[src/rtl/irq_request_latch.sv]
// Request latch ahead of the 8-to-3 priority encoder: sticky pending bits, mask, ack-clear, overflow.
// Define IRQ_REQ_SYNC_EN to pass req_in through a 2-flop synchroniser per line.
module irq_request_latch #(
  parameter int unsigned N     = 8,
  parameter int unsigned IDX_W = 3
) (
  input  logic             clk,
  input  logic             rst,
  input  logic [N-1:0]     req_in,
  input  logic [N-1:0]     mask,
  input  logic             edge_mode,
  input  logic             glb_en,
  input  logic             ack,
  input  logic [IDX_W-1:0] ack_idx,
  output logic [N-1:0]     pend,
  output logic             enc_en,
  output logic             irq,
  output logic [N-1:0]     ovf
);

  localparam logic [N-1:0] OneHot0 = {{(N-1){1'b0}}, 1'b1};

  logic [N-1:0] req_s;
  logic [N-1:0] req_prev_q;
  logic [N-1:0] pend_q, pend_d;
  logic [N-1:0] ovf_q, ovf_d;
  logic [N-1:0] set_vec;
  logic [N-1:0] clr_vec;
  logic [N-1:0] ovf_set;

`ifdef IRQ_REQ_SYNC_EN
  logic [N-1:0] sync1_q, sync2_q;

  always_ff @(posedge clk or posedge rst) begin
    if (rst) begin
      sync1_q <= '0;
      sync2_q <= '0;
    end else begin
      sync1_q <= req_in;
      sync2_q <= sync1_q;
    end
  end

  assign req_s = sync2_q;
`else
  assign req_s = req_in;
`endif

  always_comb begin
    set_vec = edge_mode ? (req_s & ~req_prev_q) : req_s;
    // Indices >= N shift out of the vector, so out-of-range acks clear nothing.
    clr_vec = ack ? (OneHot0 << ack_idx) : '0;
    // Set wins over a same-cycle clear, so a fresh request is never lost.
    pend_d  = set_vec | (pend_q & ~clr_vec);
    ovf_set = edge_mode ? (set_vec & pend_q & ~clr_vec) : '0;
    ovf_d   = ovf_set | (ovf_q & ~clr_vec);
  end

  always_ff @(posedge clk or posedge rst) begin
    if (rst) begin
      req_prev_q <= '0;
      pend_q     <= '0;
      ovf_q      <= '0;
    end else begin
      req_prev_q <= req_s;
      pend_q     <= pend_d;
      ovf_q      <= ovf_d;
    end
  end

  assign pend   = pend_q & ~mask;
  assign enc_en = glb_en;
  assign irq    = glb_en & (|pend);
  assign ovf    = ovf_q;

endmodule

[config.mk]
export PLATFORM = ihp-sg13g2
export DESIGN_NAME = irq_request_latch
export DESIGN_NICKNAME = d
export VERILOG_FILES = /design/src/rtl/irq_request_latch.sv
export SDC_FILE = /design/constraint.sdc
export NUM_CORES = 1
export LEC_CHECK = 0
export ABC_AREA = 1
export BUFFER_PORTS_ARGS = -buffer_cell sg13g2_buf_2
export CORE_ASPECT_RATIO = 1.25
export CORE_MARGIN = 20
export CORE_UTILIZATION = 42
export CTS_CLUSTER_SIZE = 6
export DETAILED_ROUTE_END_ITERATION = 6
export GPL_ROUTABILITY_DRIVEN = 0
export PLACE_DENSITY = 0.77
export SETUP_SLACK_MARGIN = 0.02
export SYNTH_ARGS = -nofsm -noshare
export SYNTH_HDL_FRONTEND = slang
export SYNTH_SLANG_ARGS = --single-unit
[constraint.sdc]
create_clock -name clk -period 1.35 [get_ports clk]
set_clock_uncertainty 0.05 [all_clocks]
set_input_delay 0.27 -clock clk [delete_from_list [all_inputs] [get_ports clk]]
set_output_delay 0.27 -clock clk [all_outputs]
set_load 0.01 [all_outputs]
=== Yosys cells after proc, flatten, opt, wreduce, memory -nomap -nowiden ===
Cells that the tools add are included.

* Bitwise operators: 12
* Multiplexer cells: 3
* Reduce and logical (&&, ||, !) cells: 1
* Shift operators: 1

{| class="wikitable"
|+ Operators with widths
! cell !! number
|-
| 8-bit AND || 6
|-
| 8-bit two-way mux || 3
|-
| 8-bit NOT || 3
|-
| 8-bit OR || 2
|-
| 8-bit OR reduction || 1
|-
| 1-bit by 3-bit << shifter with 8-bit output (first input constant) || 1
|-
| 1-bit AND || 1
|}

* Input port bits: 24
* Logic and storage cells: 20
* Flip-flop bits (word level): 24

=== Depth between registers and ports, before layout ===
Gate-level depths: netlist of run 1.

* Depth in word-level cells: 7
* Gate-level depth with buffers: 5

=== Least setup slack after synthesis of run 1 ===
No wires, ideal clock.

* Kind: input to output
* From: in mask[3]
* To: out irq
* Slack: 0.503 ns
* Data arrival time: 0.527 ns
* Cell stages on the path: 5
* Data required time: 1.030 ns
* Path buffers: 0
* Cells stage by stage: inv_1 > nand2_1 > nand2_1 > nor2_1 > a21oi_1

* Word-level cells in the longest chain between the ends: 4

{| class="wikitable"
|+ RTL lines
! element !! RTL line !! RTL
|-
| start: declaration || 10 || <nowiki>input logic [N-1:0] mask,</nowiki>
|-
| 8-bit NOT || 71 || <nowiki>assign pend = pend_q & ~mask;</nowiki>
|-
| 8-bit AND || 71 ||
|-
| 8-bit OR reduction || 73 || <nowiki>assign irq = glb_en & (|pend);</nowiki>
|-
| 1-bit AND || 73 ||
|-
| end: declaration || 17 || <nowiki>output logic irq,</nowiki>
|}

Every way passes these cells.

=== Worst setup path after layout of run 1 ===
* From: reg pend_q[7]
* To: out irq

* Word-level cells in the longest chain between the ends: 3

{| class="wikitable"
|+ RTL lines
! element !! RTL line !! RTL
|-
| start: declaration || 25 || <nowiki>logic [N-1:0] pend_q, pend_d;</nowiki>
|-
| start signal: assignment || 66 || <nowiki>pend_q <= pend_d;</nowiki>
|-
| 8-bit AND || 71 ||
|-
| 8-bit OR reduction || 73 ||
|-
| 1-bit AND || 73 ||
|}

Every way passes these cells.

==> results of run 1 <==
-- synth_stat cells --
cell      number
inv_2          1
buf_8          1
nand3_1        8
o21ai_1       16
nand2_2        8
nand2_1       35
nand2b_1       3
nor2_1         3
inv_4          2
a21oi_1        1
inv_1         26
buf_1          1
dfrbpq_1      24
nor2_2         3
-- routing by layer --
metal   routed length (µm)  vias to the layer above
Metal1                   -                      513
Metal3                1590                        8
Metal5                   0                        -
Metal2                2260                      389
Metal4                  48                        0
-- flip-flops by register name (all words and copies together) (netlist names) --
signal / count
ovf: 8
pend_q: 8
req_prev_q: 8
-- stage by stage --
step	area, µm²	hold WS, ns
2_1_floorplan	2030	0.226
3_3_place_gp	2400	0.229
3_5_place_dp	2400	0.230
4_1_cts	2470	0.117
5_1_grt	2470	0.109
6_report	2470	0.125
-- cell type report --
| cell class | count | area (µm²) |
|---|---|---|
| Sequential cell | 24 | 1180 |
| Timing Repair Buffer | 45 | 401 |
| Fill cell | 253 | 1980 |
| Multi-Input combinational cell | 77 | 650 |
| Clock buffer | 5 | 72.6 |
| Inverter | 29 | 171 |
-- power by group --
group          internal, mW  switching [mW]  total, mW
Combinational        0.0847           0.104      0.189
Sequential             1.00          0.0213       1.02
Clock                 0.136           0.143      0.279
Total                  1.22           0.268       1.49
-- cell families after synthesis --
group / after synthesis / share of synthesized area [%]
AND/OR/NAND/NOR: 60 / 24.4
buffers and inverters: 31 / 9.94
AO/OA/AOI/OAI: 17 / 7.61
flip-flops: 24 / 58.0
-- worst paths after layout --
check                              start            end  slack, ns  cells after the start
max                            pend_q[7]            irq       0.27                      5
min                            req_in[6]  req_prev_q[6]       0.12                      1
max reg2reg                req_prev_q[5]         ovf[5]       0.78                      3
min reg2reg                       ovf[3]         ovf[3]       0.24                      2
max in group asynchronous            rst         ovf[3]       0.60                      3
min in group asynchronous            rst  req_prev_q[2]       0.37                      2
==> summary.md, run 1 <==
| Metric | Value |
|---|---|
| Die height | `118 µm` |
| Gr ovfl total | `0` |
| Vias | `910` |
| Reg clk slew, reported paths | `0.04 ns` |
| Detail Route Antenna Nets | `0` |
| Most frequent cells in the layout | `41 x buf_2, 35 x nand2_1, 26 x inv_1` |
| Synth Area per Inst | `15.4 µm²` |
| Slowest CP cell | `dfrbpq_1` |
| Fin cells | `180` |
| Synth Instances | `132` |
| Post-Syn Nets | `156` |
| First-pass GRT wire length | `6.18 mm` |
| Seq/Total Area, Yosys | `58.0%` |
| Final WS setup | `0.274 ns` |
| # diodes | `0` |
| Vias per Instance | `5.06` |
| Drt total wl | `3.90 mm` |
| Critical path type | `flop to output port` |
| DR DRC count | `0` |
| Power Density | `604 nW/µm²` |
| Crit path required time | `1.03 ns` |
| Fin crit period | `1.08 ns` |
| Outcome | `completed` |
| Die Span X | `102 µm` |
| CTS tree | `done` |
| Inst Count DP | `175` |
| Startpoint types | `flop` |
| Buffers & Inverters on Critical Path | `1` |
| Leak | `138 nW` |
| GR Util Metal2 | `13.7%` |
| DRT iter0 DRCs | `55` |
| Arrival time worst endpoint | `0.76 ns` |
| Endpoints failing setup | `0` |
| Die area | `12,000 µm²` |
| Distinct cells, synth | `14` |
| H-Tree Depth | `2` |
| Synth area leader | `dfrbpq_1` |
| Clk Latency, worst-skew pair | `0.19 ns` |
| Setup TNS | `0 ns` |
| Metal3 Use GR | `6.76%` |
| Drt wl/cell | `21.7 µm` |
| Min-delay worst type | `input pin to flop` |
| Largest net degree at the start of global routing | `9` |
| Core region area | `4450 µm²` |
| Rel. slew slack | `91.7%` |
| CTS Buffer Depth | `2` |
| Worst vdd ir | `7680 µV` |
| Final Core Density | `55.5%` |
| Num ports | `42` |
| CTS Hold Bufs | `0` |
| # port buffers | `41` |
| Fin crit share | `79.7%` |
| RSZ-0062 raised after global routing | `no` |
| Cell Rows | `19` |
| # nets final | `206` |
| Post-CTS sizing | `0` |
| Grt peak-use layer | `Metal2` |
| Initial Utilization | `45.6%` |
| Area contributors post-synth | `dfrbpq_1 58%, nand2_1 13%, o21ai_1 7.2%` |
| Antenna violations before repair | `0` |
| Crit path largest cell delay | `0.20 ns` |
| F_max | `930 MHz` |
| Synth warn | `1` |
| Gr usage total | `4.88%` |
| Endpoints failing hold | `0` |
| Postcts setup bufs | `0` |
| Cell Area, Synth | `2030 µm²` |
| CP Max Fanout | `2` |
| Worst Setup End Kind | `output port` |
| Root buffer cell | `buf_4` |
| Area growth, synth to finish | `21.8%` |
| Crit-path most repeated cell | `nand2_1` |
| Synth top area share | `58.0%` |
| CTS sink count | `24` |
| Max-fanout violation count | `0` |
| Slew Limit Fails | `0` |
| Delay-heaviest family, CP | `flip-flops` |
| Share of layout cells above drive strength 1 | `33.3%` |
| Drt pass-1 iters | `4` |
| Metal4 Track Usage GR | `0%` |
| Vias in the first global route | `953` |
| Commonest non-fill, non-tap cell in the layout | `buf_2` |
| Tap Cells | `0` |
| Num CTS Buffers | `5` |
| Max-cap violations | `0` |
| Dpl ws | `0.306 ns` |
| Worst path cell trace | `nand2_1 -> nand2_1 -> nor2_1 -> a21oi_1 -> buf_2` |
| Design Power | `1.49 mW` |
| Register bit count reported by yosys | `24` |
| Post-DP HPWL | `3.28 mm` |
| Slew @ Worst Pin | `0.207 ns` |
Power figures use the tool's default switching activity.
==> inputs of run 2 (changes only) <==
- PLACE_DENSITY: 0.77 -> 0.8
- clock period: 1.35 -> 0.9 ns (I/O delays scaled with it)
==> run 2 against run 1 <==
  * The run now ends with setup timing unresolved
  * Critical path type unchanged
  * Largest power group unchanged
  * Sequential cell count did not move
  * Global-route usage rose by 0.19 points
  * Utilization is 2.8 points higher
  * Worst setup slack worse by 0.34 ns
  * Sequential share of layout area down 1.7 points
  * Routed wire length increased by 13%
  * Non-clock buffer count increased by 8
  * Total power grew 53%
  * Cell count is 4.4% higher
  * Sequential power is 52% higher
  * Design area increased by 5.0%
==> summary.md, run 2 (synthesized netlist as in run 1, its figures left out) <==
| Metric | Value |
|---|---|
| Drt wl/cell | `23.4 µm (+7.9%)` |
| Grt peak-use layer | `Metal2` |
| H-Tree Depth | `2 (unchanged)` |
| CTS sink count | `24 (unchanged)` |
| Vias in the first global route | `982 (+3.0%)` |
| Startpoint types | `flop` |
| Reg2reg end | `ovf[4]` |
| Comb pwr share | `13.6% (+0.9 points)` |
| Tap Cells | `0 (unchanged)` |
| Slew Limit Fails | `0 (unchanged)` |
| Share of layout cells above drive strength 1 | `43.6% (+10 points)` |
| R2r setup slk | `0.31 ns (-0.47 ns)` |
| Post-DP HPWL | `3.41 mm (+4.0%)` |
| Worst Setup End Kind | `output port` |
| Drt total wl | `4.39 mm (+13%)` |
| CTS tree | `done` |
| Max-fanout violation count | `0 (unchanged)` |
| Min-delay worst type | `input pin to flop` |
| Placed Area | `2420 µm² (+0.83%)` |
| Hold path cells | `1 (unchanged)` |
| Commonest non-fill, non-tap cell in the layout | `buf_2` |
| Worst reg2reg path startpoint | `pend_q[4]` |
| Leak | `129 nW (-6.4%)` |
| Vias per Instance | `5.15 (+1.8%)` |
| Endpoints failing setup | `1 (+1)` |
| Drt pass-1 iters | `4 (unchanged)` |
| Design Power | `2.28 mW (+53%)` |
| GR Util Metal2 | `13.6% (-0.16 points)` |
| Die Span X | `102 µm (unchanged)` |
| Crit path largest cell delay | `0.19 ns (about the same)` |
| Endpoints failing hold | `0 (unchanged)` |
| RSZ-0062 raised after global routing | `yes` |
| DR DRC count | `0 (unchanged)` |
| Vias | `968 (+6.4%)` |
| Clk Latency, worst-skew pair | `0.19 ns (about the same)` |
| Core region area | `4450 µm² (unchanged)` |
| Psw | `422 µW (+58%)` |
| Delay-heaviest family, CP | `simple AND/OR/NAND/NOR gates` |
| Reg clk slew, reported paths | `0.04 ns (about the same)` |
| Layout fillers | `263 (+4.0%)` |
| Antenna violations before repair | `0 (unchanged)` |
| Rel. slew slack | `95.3% (+3.5 points)` |
| Buffers & Inverters on Critical Path | `1 (unchanged)` |
| R2r worst-path depth | `3 (unchanged)` |
| Gr ovfl total | `0 (unchanged)` |
| Design area | `2590 µm² (+5.0%)` |
| Register share of total power | `67.8% (-0.8 points)` |
| Gr usage total | `5.07% (+0.19 points)` |
| Fin crit period | `0.964 ns` |
| Die height | `118 µm (unchanged)` |
| Worst path depth | `5 (unchanged)` |
| Failing checks | `setup timing` |
| Crit path required time | `0.67 ns (-0.36 ns)` |
| # nets final | `214 (+3.9%)` |
| Metal3 Use GR | `7.54% (+0.77 points)` |
| Worst path cell trace | `nand2b_1 -> nand2_2 -> nor2_2 -> a21oi_2 -> buf_2` |
| Root buffer cell | `buf_4` |
| F_max | `1040 MHz` |
| Largest net degree at the start of global routing | `9 (unchanged)` |
| Num ports | `42 (unchanged)` |
| # port buffers | `41 (unchanged)` |
| Power Density | `878 nW/µm² (+45%)` |
| CTS Buffer Depth | `2 (unchanged)` |
| HP Start | `req_in[2]` |
| Crit path launch | `pend_q[2]` |
| Worst vdd ir | `8280 µV (+7.8%)` |
| Fin Hold WS | `0.0371 ns (-0.0879 ns)` |
| Hold Crit Endpoint | `req_prev_q[2]` |
| Most frequent cells in the layout | `44 x buf_2, 28 x nand2_1, 26 x inv_1` |
| Sw Share | `18.5% (+0.58 points)` |
| DRT iter0 DRCs | `40 (-27%)` |
| # diodes | `0 (unchanged)` |
| Metal4 Track Usage GR | `0% (unchanged)` |
| Detail Route Antenna Nets | `0 (unchanged)` |
| Arrival time worst endpoint | `0.73 ns (-0.03 ns)` |
| Area growth, synth to finish | `27.9%` |
| Outcome | `finished, violations left` |
| Cell Rows | `19 (unchanged)` |
| Slew @ Worst Pin | `0.119 ns (-0.0880 ns)` |
| Initial Utilization | `45.6% (unchanged)` |
| Num CTS Buffers | `5 (unchanged)` |
| Clock share of power | `18.5% (-0.2 points)` |
| Critical path type | `flop to output port` |
| Power Internal | `1.85 mW (+52%)` |
| Fin crit share | `107%` |
| Slowest CP cell | `dfrbpq_2` |
| First-pass GRT wire length | `6.42 mm (+4.0%)` |
| Final WS setup | `-0.0641 ns (-0.339 ns)` |
| Die area | `12,000 µm² (unchanged)` |
| CP Max Fanout | `2 (unchanged)` |
| Max-cap violations | `0 (unchanged)` |
-- run 2: repair_timing --
item,CTS,global route
hold buffers,0,0
endpoints found under the setup margin,1,3
setup buffers,2,5
resized for setup,17,1
pin swaps,0,1
-- run 2: stage by stage --
step / setup TNS (ns) / util, % / cells / worst slack [ns]
3_5_place_dp: 0 / 54.3 / 176 / 0.0287
2_1_floorplan: 0 / - / 132 / 0.0530
6_report: -0.0641 / 58.3 / 188 / -0.0641
3_3_place_gp: 0 / 54.3 / 176 / 0.0503
4_1_cts: -0.0488 / 57.4 / 183 / -0.0488
5_1_grt: -0.182 / 58.3 / 188 / -0.102
-- run 2: metal layers --
layer | share of wire, % | wire [µm] | vias up
Metal1 | - | - | 533
Metal5 | 0 | 0 | -
Metal4 | 1.3 | 59 | 0
Metal2 | 58 | 2560 | 422
Metal3 | 40 | 1780 | 13
-- run 2: power by group through the flow --
stage	combinational, mW	clock [mW]	sequential (mW)
final	0.310	0.422	1.55
after detailed placement	0.293	0	1.55
after global routing	0.344	0.464	1.55
after floorplan	0.127	0	1.56
after CTS	0.304	0.430	1.55
after global placement	0.282	0	1.55
-- run 2: worst max path at each step --
| stage | endpoint |
|---|---|
| 6_report | irq |
| 5_1_grt | irq |
| 4_1_cts | irq |
| 3_5_place_dp | irq |
| 3_3_place_gp | irq |
| 2_1_floorplan | ovf[0] |
-- run 2: area by class of cell --
cell class / count / area, µm² / share of cell area (%)
Sequential cell: 24 / 1190 / 45.9
Multi-Input combinational cell: 77 / 688 / 26.5
Clock buffer: 5 / 72.6 / 2.80
Inverter: 29 / 171 / 6.58
Timing Repair Buffer: 53 / 472 / 18.2
==> inputs of run 3 (changes only) <==
- PLACE_DENSITY: 0.8 -> 0.77
==> run 3 against run 2 <==
  * Utilization decreased by 0.49 points
  * Largest cell class unchanged
  * Sequential share of layout area is 0.11 points higher
  * The flow still finishes with violations (setup timing)
  * Critical endpoint unchanged
  * Critical path type unchanged
  * Design area decreased by 0.84%
  * Critical path depth unchanged
==> summary.md, run 3 (synthesized netlist as in run 1, its figures left out) <==
| Metric | Value |
|---|---|
| # nets final | `211 (-1.4%)` |
| Vias per Instance | `4.98 (-3.2%)` |
| Vias in the first global route | `966 (-1.6%)` |
| Gr ovfl total | `0 (unchanged)` |
| Final WS setup | `-0.0569 ns (+0.00723 ns)` |
| Endpoints failing hold | `0 (unchanged)` |
| Detail Route Antenna Nets | `0 (unchanged)` |
| Critical path type | `flop to output port` |
| Num ports | `42 (unchanged)` |
| Power Internal | `1.85 mW (-0.11%)` |
| Root buffer cell | `buf_4` |
| Max-fanout violation count | `0 (unchanged)` |
| Psw | `410 µW (-3.0%)` |
| Drt wl/cell | `21.6 µm (-7.8%)` |
| Max layer used | `Metal4` |
| Slew @ Worst Pin | `0.203 ns (+0.0842 ns)` |
| Register share of total power | `68.0% (+0.2 points)` |
| F_max | `1050 MHz (+0.76%)` |
| Crit path launch | `pend_q[5]` |
| Placed Area | `2420 µm² (+0.23%)` |
| R2r worst-path depth | `3 (unchanged)` |
| Core region area | `4450 µm² (unchanged)` |
| Max-cap violations | `0 (unchanged)` |
| Clk Latency, worst-skew pair | `0.19 ns (about the same)` |
| First-pass GRT wire length | `6.18 mm (-3.7%)` |
| Startpoint types | `flop` |
| Clock share of power | `18.5% (about the same)` |
| Antenna violations before repair | `0 (unchanged)` |
| Die Span X | `102 µm (unchanged)` |
| Slew Limit Fails | `0 (unchanged)` |
| DR DRC count | `0 (unchanged)` |
| Share of layout cells above drive strength 1 | `39.5% (-4.2 points)` |
| Power Density | `880 nW/µm² (+0.20%)` |
| Design area | `2570 µm² (-0.84%)` |
| Failing checks | `setup timing` |
| RSZ-0062 raised after global routing | `yes` |
| Crit path required time | `0.67 ns (about the same)` |
| CTS tree | `done` |
| Layout fillers | `257 (-2.3%)` |
| Worst Setup End Kind | `output port` |
| Wire length on Metal2 | `2.33 mm (-9.0%)` |
| Area growth, synth to finish | `26.9%` |
| Fin crit period | `0.957 ns (-0.00723 ns)` |
| Metal4 Routed Length | `95 µm (+61%)` |
| Sw Share | `18.1% (-0.44 points)` |
| Vias | `922 (-4.8%)` |
| Most frequent cells in the layout | `41 x buf_2, 32 x nand2_1, 25 x inv_1` |
| Die area | `12,000 µm² (unchanged)` |
| Hold path cells | `1 (unchanged)` |
| Design Power | `2.26 mW (-0.64%)` |
| Endpoints failing setup | `1 (unchanged)` |
| Fin crit share | `106% (-0.80 points)` |
| Worst vdd ir | `5870 µV (-29%)` |
| Comb pwr share | `13.5% (about the same)` |
| Worst reg2reg path startpoint | `req_prev_q[7]` |
| Leak | `132 nW (+1.7%)` |
| Arrival time worst endpoint | `0.73 ns (about the same)` |
| # port buffers | `41 (unchanged)` |
| Drt total wl | `3.99 mm (-9.3%)` |
| CTS Buffer Depth | `2 (unchanged)` |
| Rel. slew slack | `91.9% (-3.4 points)` |
| Initial Utilization | `45.6% (unchanged)` |
| Metal3 wire length | `1.57 mm (-12%)` |
| CTS sink count | `24 (unchanged)` |
| Min-delay worst type | `input pin to flop` |
| Tap Cells | `0 (unchanged)` |
| Commonest non-fill, non-tap cell in the layout | `buf_2` |
| # diodes | `0 (unchanged)` |
| CP Max Fanout | `2 (unchanged)` |
| Post-DP HPWL | `3.37 mm (-1.3%)` |
| Num CTS Buffers | `5 (unchanged)` |
| Largest net degree at the start of global routing | `9 (unchanged)` |
| HP Start | `req_in[1]` |
| Drt pass-1 iters | `4 (unchanged)` |
| Gr usage total | `4.84% (-0.23 points)` |
| Die height | `118 µm (unchanged)` |
| DRT iter0 DRCs | `35 (-13%)` |
| H-Tree Depth | `2 (unchanged)` |
| Cell Rows | `19 (unchanged)` |
| Reg clk slew, reported paths | `0.04 ns (about the same)` |
| Outcome | `finished, violations left` |
-- run 3: cell types whose count changed in the layout (fill, tap and decap cells not counted), moves of 2 or more --
cell / previous run / this run
dfrbpq_1: 16 / 20
dfrbpq_2: 8 / 4
nand2_1: 28 / 32
nand2_2: 15 / 11
buf_2: 44 / 41
buf_8: 0 / 2
-- run 3: power groups by stage --
stage	registers (mW)	clock network, mW	logic, mW
after floorplan	1.56	0	0.127
after global placement	1.55	0	0.285
after detailed placement	1.55	0	0.294
after CTS	1.54	0.433	0.306
after global routing	1.54	0.464	0.343
final	1.54	0.419	0.306
-- run 3: path summary, 6_finish.rpt --
| check | endpoint | slack, ns |
|---|---|---|
| worst min-delay path | req_prev_q[1] | 0.04 |
| min in group asynchronous | req_prev_q[2] | 0.24 |
| worst max-delay path | irq | -0.06 |
| worst max register to register | ovf[7] | 0.32 |
| max in group asynchronous | req_prev_q[4] | 0.36 |
| worst min register to register | ovf[3] | 0.24 |
-- run 3: final cells by class --
type / instances / area (µm²) / area share [%]
clock buffer: 5 / 72.6 / 2.82
inverter: 29 / 172 / 6.70
multi-input combinational: 77 / 673 / 26.2
sequential: 24 / 1180 / 46.0
timing repair buffer: 50 / 470 / 18.3
-- run 3: critical path: stages (launching register included) --
cell and delay [ns]:
dfrbpq_2 0.19, nand2_1 0.05, nand2_1 0.07, nor2_2 0.07, a21oi_2 0.06, buf_2 0.09
-- run 3: timing repair --
| item | 4_1_cts | 5_1_grt |
|---|---|---|
| gates resized for setup | 11 | 1 |
| setup buffers | 4 | 1 |
| endpoints found under the setup margin | 1 | 3 |
| hold buffers | 0 | 0 |
| pin swaps | 2 | 2 |
-- run 3: per-layer routing --
metal | global-route usage [%] | vias to the layer above
Metal5 | 0 | -
Metal4 | 0 | 0
Metal3 | 7.15 | 18
Metal2 | 13.0 | 380
Metal1 | - | 524
-- run 3: stage by stage --
| step | cells | hold WS, ns | util, % | setup TNS (ns) | setup slack, ns |
|---|---|---|---|---|---|
| 5_1_grt | 185 | 0.0250 | 57.8 | -0.192 | -0.113 |
| 3_5_place_dp | 176 | 0.230 | 54.5 | 0 | 0.0172 |
| 3_3_place_gp | 176 | 0.227 | 54.5 | 0 | 0.0515 |
| 4_1_cts | 185 | 0.0314 | 57.5 | -0.129 | -0.0690 |
| 2_1_floorplan | 132 | 0.162 | - | 0 | 0.0530 |
| 6_report | 185 | 0.0374 | 57.8 | -0.0569 | -0.0569 |
